[src/rtl/dea_frame_tx_pkg.sv]
// Shared constants and state encodings for the DEA host-side frame transmitter.
// Imported by the top, the byte handshake sub-module and benches.
package dea_frame_tx_pkg;

    localparam int unsigned MaxDataDefault = 100;
    localparam int unsigned MaxKeyDefault  = 3;
    localparam int unsigned AddrWDefault   = 7;

    localparam logic WrSelData = 1'b0;
    localparam logic WrSelKey  = 1'b1;

    typedef enum logic [2:0] {
        StIdle,
        StHdrD,
        StData,
        StHdrK,
        StKey,
        StFin
    } main_state_e;

    typedef enum logic [1:0] {
        PhIssue,
        PhAck,
        PhDrain
    } hs_phase_e;

    // A field length is legal when it is non-zero and fits its buffer.
    function automatic logic len_ok(input logic [7:0] len, input int unsigned max_len);
        return (len != 8'd0) && (32'(len) <= max_len);
    endfunction

endpackage

[src/rtl/dea_frame_tx_if.sv]
// UART_Sender-style byte interface: byte + one-cycle send strobe out, busy flag back.
interface dea_frame_tx_if;

    logic [7:0] tx_data;
    logic       tx_send;
    logic       tx_busy;

    modport master (
        output tx_data,
        output tx_send,
        input  tx_busy
    );

    modport slave (
        input  tx_data,
        input  tx_send,
        output tx_busy
    );

endinterface

[src/rtl/dea_frame_tx_uart_byte_handshake.sv]
// Moves one byte through the send/busy handshake (ISSUE -> ACK -> DRAIN).
// Kept standalone so the result-return path can reuse it.
module dea_frame_tx_uart_byte_handshake
    import dea_frame_tx_pkg::*;
(
    input  logic       Clk_100M,
    input  logic       Reset,
    input  logic       req_i,
    input  logic [7:0] byte_i,
    input  logic       tx_busy_i,
    output logic [7:0] tx_data_o,
    output logic       tx_send_o,
    output logic       byte_done_o
);

    hs_phase_e  phase_q, phase_d;
    logic [7:0] tx_data_q, tx_data_d;
    logic       tx_send_q, tx_send_d;

    always_ff @(posedge Clk_100M) begin
        if (Reset) begin
            phase_q   <= PhIssue;
            tx_data_q <= 8'd0;
            tx_send_q <= 1'b0;
        end else begin
            phase_q   <= phase_d;
            tx_data_q <= tx_data_d;
            tx_send_q <= tx_send_d;
        end
    end

    always_comb begin
        phase_d     = phase_q;
        tx_data_d   = tx_data_q;
        tx_send_d   = 1'b0;
        byte_done_o = 1'b0;
        case (phase_q)
            PhIssue: begin
                // A sender still busy from elsewhere holds us here without a strobe.
                if (req_i && !tx_busy_i) begin
                    tx_data_d = byte_i;
                    tx_send_d = 1'b1;
                    phase_d   = PhAck;
                end
            end
            PhAck: begin
                if (tx_busy_i) begin
                    phase_d = PhDrain;
                end
            end
            PhDrain: begin
                if (!tx_busy_i) begin
                    byte_done_o = 1'b1;
                    phase_d     = PhIssue;
                end
            end
            default: phase_d = PhIssue;
        endcase
    end

    assign tx_data_o = tx_data_q;
    assign tx_send_o = tx_send_q;

endmodule

[src/rtl/dea_frame_tx.sv]
// Host-side framer: serialises [data_len][data..][key_len][key..] from local buffers
// through the UART byte handshake on a start pulse.
module dea_frame_tx
    import dea_frame_tx_pkg::*;
#(
    parameter int unsigned MAX_DATA = MaxDataDefault,
    parameter int unsigned MAX_KEY  = MaxKeyDefault,
    parameter int unsigned ADDR_W   = AddrWDefault
) (
    input  logic              Clk_100M,
    input  logic              Reset,
    input  logic              wr_en_i,
    input  logic              wr_sel_i,
    input  logic [ADDR_W-1:0] wr_addr_i,
    input  logic [7:0]        wr_byte_i,
    input  logic [7:0]        data_len_i,
    input  logic [7:0]        key_len_i,
    input  logic              start_i,
    output logic              busy_o,
    output logic              done_o,
    output logic              err_o,
    dea_frame_tx_if.master    uart_tx
);

    localparam int unsigned KeyAw = (MAX_KEY > 1) ? $clog2(MAX_KEY) : 1;

    logic [7:0] data_mem [MAX_DATA];
    logic [7:0] key_mem  [MAX_KEY];

    main_state_e state_q, state_d;
    logic [7:0]  idx_q, idx_d;
    logic [7:0]  data_len_q, data_len_d;
    logic [7:0]  key_len_q, key_len_d;
    logic        busy_q, busy_d;
    logic        done_q, done_d;
    logic        err_q, err_d;

    logic        hs_req;
    logic [7:0]  hs_byte;
    logic        hs_byte_done;

    // Buffers are deliberately not reset; out-of-range and in-frame writes are dropped.
    always_ff @(posedge Clk_100M) begin
        if (wr_en_i && !busy_q) begin
            if (wr_sel_i == WrSelData && 32'(wr_addr_i) < MAX_DATA) begin
                data_mem[wr_addr_i] <= wr_byte_i;
            end
            if (wr_sel_i == WrSelKey && 32'(wr_addr_i) < MAX_KEY) begin
                key_mem[wr_addr_i[KeyAw-1:0]] <= wr_byte_i;
            end
        end
    end

    always_ff @(posedge Clk_100M) begin
        if (Reset) begin
            state_q    <= StIdle;
            idx_q      <= 8'd0;
            data_len_q <= 8'd0;
            key_len_q  <= 8'd0;
            busy_q     <= 1'b0;
            done_q     <= 1'b0;
            err_q      <= 1'b0;
        end else begin
            state_q    <= state_d;
            idx_q      <= idx_d;
            data_len_q <= data_len_d;
            key_len_q  <= key_len_d;
            busy_q     <= busy_d;
            done_q     <= done_d;
            err_q      <= err_d;
        end
    end

    always_comb begin
        state_d    = state_q;
        idx_d      = idx_q;
        data_len_d = data_len_q;
        key_len_d  = key_len_q;
        busy_d     = busy_q;
        done_d     = 1'b0;
        err_d      = 1'b0;
        hs_req     = 1'b0;
        hs_byte    = 8'd0;
        case (state_q)
            StIdle: begin
                if (start_i) begin
                    if (len_ok(data_len_i, MAX_DATA) && len_ok(key_len_i, MAX_KEY)) begin
                        data_len_d = data_len_i;
                        key_len_d  = key_len_i;
                        busy_d     = 1'b1;
                        state_d    = StHdrD;
                    end else begin
                        err_d = 1'b1;
                    end
                end
            end
            StHdrD: begin
                hs_req  = 1'b1;
                hs_byte = data_len_q;
                if (hs_byte_done) begin
                    idx_d   = 8'd0;
                    state_d = StData;
                end
            end
            StData: begin
                hs_req  = 1'b1;
                hs_byte = data_mem[idx_q[ADDR_W-1:0]];
                if (hs_byte_done) begin
                    if (idx_q == data_len_q - 8'd1) begin
                        state_d = StHdrK;
                    end else begin
                        idx_d = idx_q + 8'd1;
                    end
                end
            end
            StHdrK: begin
                hs_req  = 1'b1;
                hs_byte = key_len_q;
                if (hs_byte_done) begin
                    idx_d   = 8'd0;
                    state_d = StKey;
                end
            end
            StKey: begin
                hs_req  = 1'b1;
                hs_byte = key_mem[idx_q[KeyAw-1:0]];
                if (hs_byte_done) begin
                    if (idx_q == key_len_q - 8'd1) begin
                        done_d  = 1'b1;
                        busy_d  = 1'b0;
                        state_d = StFin;
                    end else begin
                        idx_d = idx_q + 8'd1;
                    end
                end
            end
            StFin: begin
                state_d = StIdle;
            end
            default: state_d = StIdle;
        endcase
    end

    dea_frame_tx_uart_byte_handshake u_byte_hs (
        .Clk_100M    (Clk_100M),
        .Reset       (Reset),
        .req_i       (hs_req),
        .byte_i      (hs_byte),
        .tx_busy_i   (uart_tx.tx_busy),
        .tx_data_o   (uart_tx.tx_data),
        .tx_send_o   (uart_tx.tx_send),
        .byte_done_o (hs_byte_done)
    );

    assign busy_o = busy_q;
    assign done_o = done_q;
    assign err_o  = err_q;

endmodule

[src/flat_wrapper.sv]
// flat-port wrapper written by rule: the top's interface ports become plain ports
module dea_frame_tx_flat import dea_frame_tx_pkg::*;
#(
    parameter int unsigned MAX_DATA = MaxDataDefault,
    parameter int unsigned MAX_KEY  = MaxKeyDefault,
    parameter int unsigned ADDR_W   = AddrWDefault
)
  (Clk_100M, Reset, wr_en_i, wr_sel_i, wr_addr_i, wr_byte_i, data_len_i, key_len_i, start_i, busy_o, done_o, err_o, uart_tx_tx_data, uart_tx_tx_send, uart_tx_tx_busy);
  dea_frame_tx_if uart_tx_i ();
  input  logic Clk_100M;
  input  logic Reset;
  input  logic wr_en_i;
  input  logic wr_sel_i;
  input  logic [ADDR_W-1:0] wr_addr_i;
  input  logic [7:0] wr_byte_i;
  input  logic [7:0] data_len_i;
  input  logic [7:0] key_len_i;
  input  logic start_i;
  output logic busy_o;
  output logic done_o;
  output logic err_o;
  output wire logic [$bits(uart_tx_i.tx_data)-1:0] uart_tx_tx_data;
  output wire logic [$bits(uart_tx_i.tx_send)-1:0] uart_tx_tx_send;
  input wire logic [$bits(uart_tx_i.tx_busy)-1:0] uart_tx_tx_busy;
  assign uart_tx_tx_data = uart_tx_i.tx_data;
  assign uart_tx_tx_send = uart_tx_i.tx_send;
  assign uart_tx_i.tx_busy = uart_tx_tx_busy;
  dea_frame_tx #(.MAX_DATA(MAX_DATA), .MAX_KEY(MAX_KEY), .ADDR_W(ADDR_W)) u_core (.Clk_100M(Clk_100M), .Reset(Reset), .wr_en_i(wr_en_i), .wr_sel_i(wr_sel_i), .wr_addr_i(wr_addr_i), .wr_byte_i(wr_byte_i), .data_len_i(data_len_i), .key_len_i(key_len_i), .start_i(start_i), .busy_o(busy_o), .done_o(done_o), .err_o(err_o), .uart_tx(uart_tx_i));
endmodule
[config.mk]
export PLATFORM = asap7
export DESIGN_NAME = dea_frame_tx_flat
export DESIGN_NICKNAME = d
export VERILOG_FILES = /design/src/rtl/dea_frame_tx_pkg.sv /design/src/rtl/dea_frame_tx_if.sv /design/src/rtl/dea_frame_tx_uart_byte_handshake.sv /design/src/rtl/dea_frame_tx.sv /design/src/flat_wrapper.sv
export SDC_FILE = /design/constraint.sdc
export NUM_CORES = 1
export LEC_CHECK = 0
export BUFFER_PORTS_ARGS = -buffer_cell BUFx2_ASAP7_75t_R
export CAP_MARGIN = 15
export CORE_MARGIN = 1
export CORE_UTILIZATION = 35
export CORNER = BC
export CTS_BUF_LIST = BUFx16f_ASAP7_75t_R
export CTS_CLUSTER_DIAMETER = 40
export DETAILED_ROUTE_END_ITERATION = 8
export SYNTH_ARGS = -nofsm -noshare
export SYNTH_HDL_FRONTEND = slang
export SYNTH_SLANG_ARGS = --single-unit
[constraint.sdc]
# times in ps, capacitances in fF
create_clock -name Clk_100M -period 510 [get_ports Clk_100M]
set_input_delay 51 -clock Clk_100M [delete_from_list [all_inputs] [get_ports Clk_100M]]
set_output_delay 51 -clock Clk_100M [all_outputs]
set_load 2 [all_outputs]
-- Yosys cells after proc, flatten, opt, wreduce, memory -nomap -nowiden
Memory sizes are Yosys's and may differ from the RTL's. A register that Yosys moved wholly into a read port is not among the register bits.
Cells that the tools add are included.
- register bits after elaboration: 41
- memory bits (writable): 824
- bits of input ports: 37
- output and inout bits: 12
- logic and storage cells: 114
- memories kept: 2
- add/subtract/negate cells: 3
- magnitude comparators: 4
- equality and inequality tests: 22
- muxes and demuxes: 41
- bitwise operators: 6
- reduce and logical (&&, ||, !) cells: 26
- memory list (name ; words ; width ; read ports ; clocked after Yosys merged registers in ; wr ports ; RTL line ; RTL):
    u_core.data_mem ; 100 ; 8 ; 1 ; 1 ; 1 ; dea_frame_tx.sv:27 ; logic [7:0] data_mem [MAX_DATA];
    u_core.key_mem ; 3 ; 8 ; 1 ; 1 ; 1 ; dea_frame_tx.sv:28 ; logic [7:0] key_mem [MAX_KEY];
- operators with widths (kind ; count):
    8-bit 2-to-1 mux ; 5
    8-bit case mux with 4 select lines ; 1
    3-bit 2-to-1 mux ; 8
    8-bit case mux with 3 select lines ; 1
    8-bit == test ; 2
    1-bit 2-to-1 mux ; 16
    2-bit by 1-bit inequality test with 1-bit output (second input constant) ; 8
    8-bit nonzero test ; 2
    8-bit by 1-bit subtractor with 8-bit output (second input constant) ; 2
    3-bit case mux with 5 select lines ; 1
    7-bit 2-to-1 mux ; 2
    2-bit inequality test (second input constant) ; 6
    2-bit 2-to-1 mux ; 5
    8-bit by 1-bit adder with 8-bit output (second input constant) ; 1
    8-bit by 2-bit less-or-equal comparator with 1-bit output (second input constant) ; 1
    8-bit by 7-bit less-or-equal comparator with 1-bit output (second input constant) ; 1
    8-bit AND reduction ; 1
    1-bit logical AND ; 7
    7-bit by 2-bit < comparator with 1-bit output (second input constant) ; 1
    7-bit < comparator (second input constant) ; 1
    3-bit by 2-bit == test with 1-bit output (second input constant) ; 2
    1-bit NOT ; 6
    2-bit case mux with 3 select lines ; 1
    3-bit AND reduction ; 2
    other kinds (16) ; 19

-- Longest topological paths before layout
- depth after elaboration: 7
- depth in mapped cells: 12
- depth with buffers taken out: 8

-- Modules after synthesis
A second synthesis with hierarchy kept.
- cells, all modules: 4673
- area, all modules: 599.136 µm²
- modules (own cells, without submodules) (module ; instances ; cells an instance ; area each (µm²) ; seq. area each (µm²)):
    dea_frame_tx ; 1 ; 4613 ; 591.569 ; 251.068
    dea_frame_tx_uart_byte_handshake ; 1 ; 60 ; 7.567 ; 3.208

-- Worst setup path after synthesis
No wires, ideal clock.
- path type: reg-to-reg
- start point: register u_core.key_len_q[1]
- end point: register with a tool-made name
- library setup time: 11.1 ps
- arrival time: 256.3 ps
- data required time: 498.9 ps
- setup slack: 242.6 ps
- stages on the path, launching flop included: 10
- buffers on the path: 1
- period minus slack after synthesis: 267.4 ps
- path through: DFFHQNx1 AND4x2 AND3x4 OAI21x1 AO222x2 OR4x1 AOI21x1 BUFx6f OAI21x1 OA211x2
- RTL lines (item ; RTL line ; RTL):
    start, declared ; dea_frame_tx.sv:33 ; logic [7:0] key_len_q, key_len_d;
    start signal, assigned ; dea_frame_tx.sv:67 ; key_len_q <= key_len_d;

==> reports/summary.md <==
The top cell type by area accounts for 42.9% of the synthesized area. In this run the vertical extent of the chip is 43.2 um. In this run, the number of DRC markers left after iteration 0 of detailed routing was 994. Clock latency on the worst-skew pair, taken at its later pin, is 72 ps.

For this design, the sink count on the clock tree is 872. Between clock sinks in the finished design, the worst skew comes to 10.2 ps. Static timing analysis puts the maximum clock frequency at 2.58 GHz. The worst-margin pin slew is 215 ps, and the count of filler cells inserted in the layout is 7736.

The number of nets handed over by synthesis was 4725. The tools report the max-capacitance violation count as 0. The run gives 12.2 ps as the worst hold margin.

The register area was 254 um^2; the CTS buffer count was 47. Diode insertion count for antenna repair: 0. Dominant register cell in the synthesized netlist: DFFHQNx1_ASAP7_75t_R.

Of the synthesized area, sequential elements account for 42.9%. The tools report the fraction of power consumed by sequential logic as 54.9%. The number of setup violations in the final report came out at 0.

Max-slew violation total from the final report: 0. Setup repair after global routing left no endpoint under its margin. Detailed placement ended at an HPWL of 8920 um. For this block, wires on M2 add up to 6140 um. After synthesis the cells add up to 593 um^2. The total placed instance area is 584 um^2. The run gives 34000 as the number of global-route vias before repair. Ranked by instance count, the synthesized netlist is headed by 872 x DFFHQNx1_ASAP7_75t_R, 863 x AO21x1_ASAP7_75t_R, 781 x NOR2x1_ASAP7_75t_R.

For the finished layout, the period the worst path requires is 388 ps. The critical path startpoint category was a flop. The post-layout net count is 4493. TritonCTS built the clock tree. The die area was 1860 um^2; the power density normalized to cell area was 9150 nW/um^2. The leading area contributor after synthesis is DFFHQNx1_ASAP7_75t_R. Setup slack closes at 122 ps. On the critical path the largest part of the delay comes from compound AO/OA/AOI/OAI gates. The number of levels in the clock H-tree was 2; the number of warnings reported in the yosys synthesis log was 1. The average cell area after synthesis is 0.127 um^2, and the total iterations of the first detailed-routing run is 4. Excluding fillers, the count of instances in the completed layout stands at 4875. Final cycle utilization of the critical path: 76.1%. The flip-flop and latch count after synthesis was 872; the internal power of the cells was 4.16 mW. VDD sags by at most 3850 uV. The area growth from synthesis to layout is 1.78%. Post-detailed-route via-to-cell ratio: 8.14. After clock tree synthesis, the clock-pin slew on the worst setup and hold paths is 17 ps.

The number of buffers and inverters on the critical path was 2. The placement-stage worst setup slack is 115 ps, and the detailed-routed wire length on M4 is 1270 um. The overall routing resource usage is 8.81%, and the area of the core is 1690 um^2. The tools report the net switching component of the power as 1.36 mW. In the final layout, the multi-input gates occupy 296 um^2.

The final routed wirelength across all metal layers was 14100 um. The largest single stage delay on the critical path is 69 ps. The count of nets left with antenna violations once routing finished came out at 0. Sorting the synthesized cells by area gives the leading types as DFFHQNx1_ASAP7_75t_R 43%, AO21x1_ASAP7_75t_R 13%, NOR2x1_ASAP7_75t_R 12%. The flow ran to the end, and the final reports show no timing, DRC or antenna violations. Once the floorplan was initialized, standard cells occupied 35.1% of the core. In the final layout, the share of cells above drive strength 1 is 19.0%. The cell type with the highest occurrence count on the critical path was OA211x2_ASAP7_75t_R. The total overflow left after global routing is 0. The origin of the worst min-delay path is wr_byte_i[2].

The final-report hold violation count is 0. The signal on the critical path passes through INVx5 > BUFx6f > NAND2x1 > OA211x2 > OR4x1 > OA211x2 > AO221x1 > OA211x2 > OA211x2. Synthesis instantiated 42 different standard cells from the library. The most common cell in the synthesized netlist is DFFHQNx1_ASAP7_75t_R.

For the placed instance count, the log shows 4775. In this run the horizontal extent of the chip is 43.2 um. The highest net fanout along the worst path was 67; the standard-cell row count was 152.

Slowest library cell on the worst path: DFFHQNx3_ASAP7_75t_R. The congestion estimate from routability-driven global placement came to 0.573. The logs give 0 for the count of buffers added by post-CTS timing repair for setup and 4688 for the post-synthesis instance total. In this run the worst hold path is classified as primary input to flop. For the remaining max-slew budget at the tightest pin, the log shows 32.7%. The critical path is of the flop to flop type.

The tools report the total DRC errors in the routed layout as 0. In this run, post-CTS repair resized a total of 0 instances. The tools report the nature of the critical path endpoint as a flop. The total number of vias came out at 39700. In this run switching power makes up 24.6% of total power. The number of hold-repair buffers added at the cts stage was 12. Entering global routing, the biggest net connects 111 pins. The routed length on M3 is 6500 um, and the number of top-level design ports is 49. The fraction of power consumed by combinational cells was 10.5%; the final sum of negative setup slack was 0 ps. The longest clock path from root to sink contains 3 buffers. The tools report the wire length of the first global-routing pass as 20600 um. For the final instance area, the log shows 604 um^2. CTS placed an instance of BUFx16f_ASAP7_75t_R at the clock tree root. The tools report the worst endpoint data arrival time as 450 ps.

The clock power share is 34.6%. Summed over all cells, the static leakage comes to 401 nW. STA puts the critical path data required time at 572 ps. The routed length per placed instance was 2.89 um; the count of input and output buffers was 48.

The share of flip-flops with an asynchronous set or reset was 0%.
[power by group through the flow]
stage          clock [mW]  sequential, mW  combinational [mW]
2_1_floorplan           0            3.11               0.521
3_3_place_gp            0            3.13               0.570
3_5_place_dp            0            3.13               0.572
4_1_cts              1.93            3.04               0.578
5_1_grt              2.00            3.04               0.607
6_report             1.91            3.04               0.578
[cell families after synthesis]
kind of cell / synth area share [%]
and+or+nand+nor: 25.0
AOI/OAI and AO/OA: 24.3
xor gates and xnor gates: 0.489
DFF: 42.9
buffers and inverters: 7.33
[flip-flops by register name (all words and copies together) (netlist names), 2 cells and up, named ones only]
signal / count
u_core.data_len_q: 8
u_core.data_mem: 800
u_core.idx_q: 8
u_core.key_len_q: 8
u_core.key_mem: 24
u_core.state_q: 3
u_core.u_byte_hs.phase_q: 2
u_core.u_byte_hs.tx_data_o: 8
[final cells by class]
cell class | count | share of cell area [%]
well taps | 381 | 1.84
multi-input cells | 3114 | 48.9
flip-flops and latches | 872 | 42.1
inverters | 313 | 2.29
clock buffers | 51 | 2.71
repair buffers | 108 | 1.62
clock inverters | 36 | 0.478
[layer usage]
metal / vias up / global-route usage, % / share of wire (%)
M1: 15200 / - / -
M2: 22400 / 23.0 / 44
M3: 1929 / 17.1 / 46
M4: 134 / 1.88 / 9.0
M5: 2 / 0.954 / 1.3
M6: 0 / 0 / 0.014
M7: - / 0 / 0
[worst paths after layout]
check / slack [ps] / end / cells past startpoint
worst min register to register: 39 / u_core.data_mem[55][2] / 1
worst max register to register: 122 / u_core.u_byte_hs.tx_data_o[2] / 9
worst min-delay path: 12 / u_core.data_mem[27][2] / 2
worst max-delay path: 122 / u_core.u_byte_hs.tx_data_o[2] / 9
[cells in the final DEF (no fill, tap or decap), types with 24 or more instances in the layout]
master	n
NAND2x1_ASAP7_75t_R	460
OAI21x1_ASAP7_75t_R	34
BUFx3_ASAP7_75t_R	30
AND2x2_ASAP7_75t_R	109
DFFHQNx1_ASAP7_75t_R	870
OR2x2_ASAP7_75t_R	60
BUFx2_ASAP7_75t_R	60
AND3x1_ASAP7_75t_R	87
OA21x2_ASAP7_75t_R	80
AOI211x1_ASAP7_75t_R	24
OR4x1_ASAP7_75t_R	58
AOI21x1_ASAP7_75t_R	26
AO21x1_ASAP7_75t_R	863
OA211x2_ASAP7_75t_R	329
OR3x1_ASAP7_75t_R	62
NOR2x1_ASAP7_75t_R	781
INVx1_ASAP7_75t_R	316
BUFx16f_ASAP7_75t_R	52
[metrics by stage]
stage / total power, mW / util [%]
6_report: 5.53 / 35.8
5_1_grt: 5.65 / 35.8
4_1_cts: 5.55 / 35.7
3_5_place_dp: 3.70 / 34.6
3_3_place_gp: 3.70 / 34.6
2_1_floorplan: 3.63 / -
No activity file was read; power rests on OpenSTA's default activity.
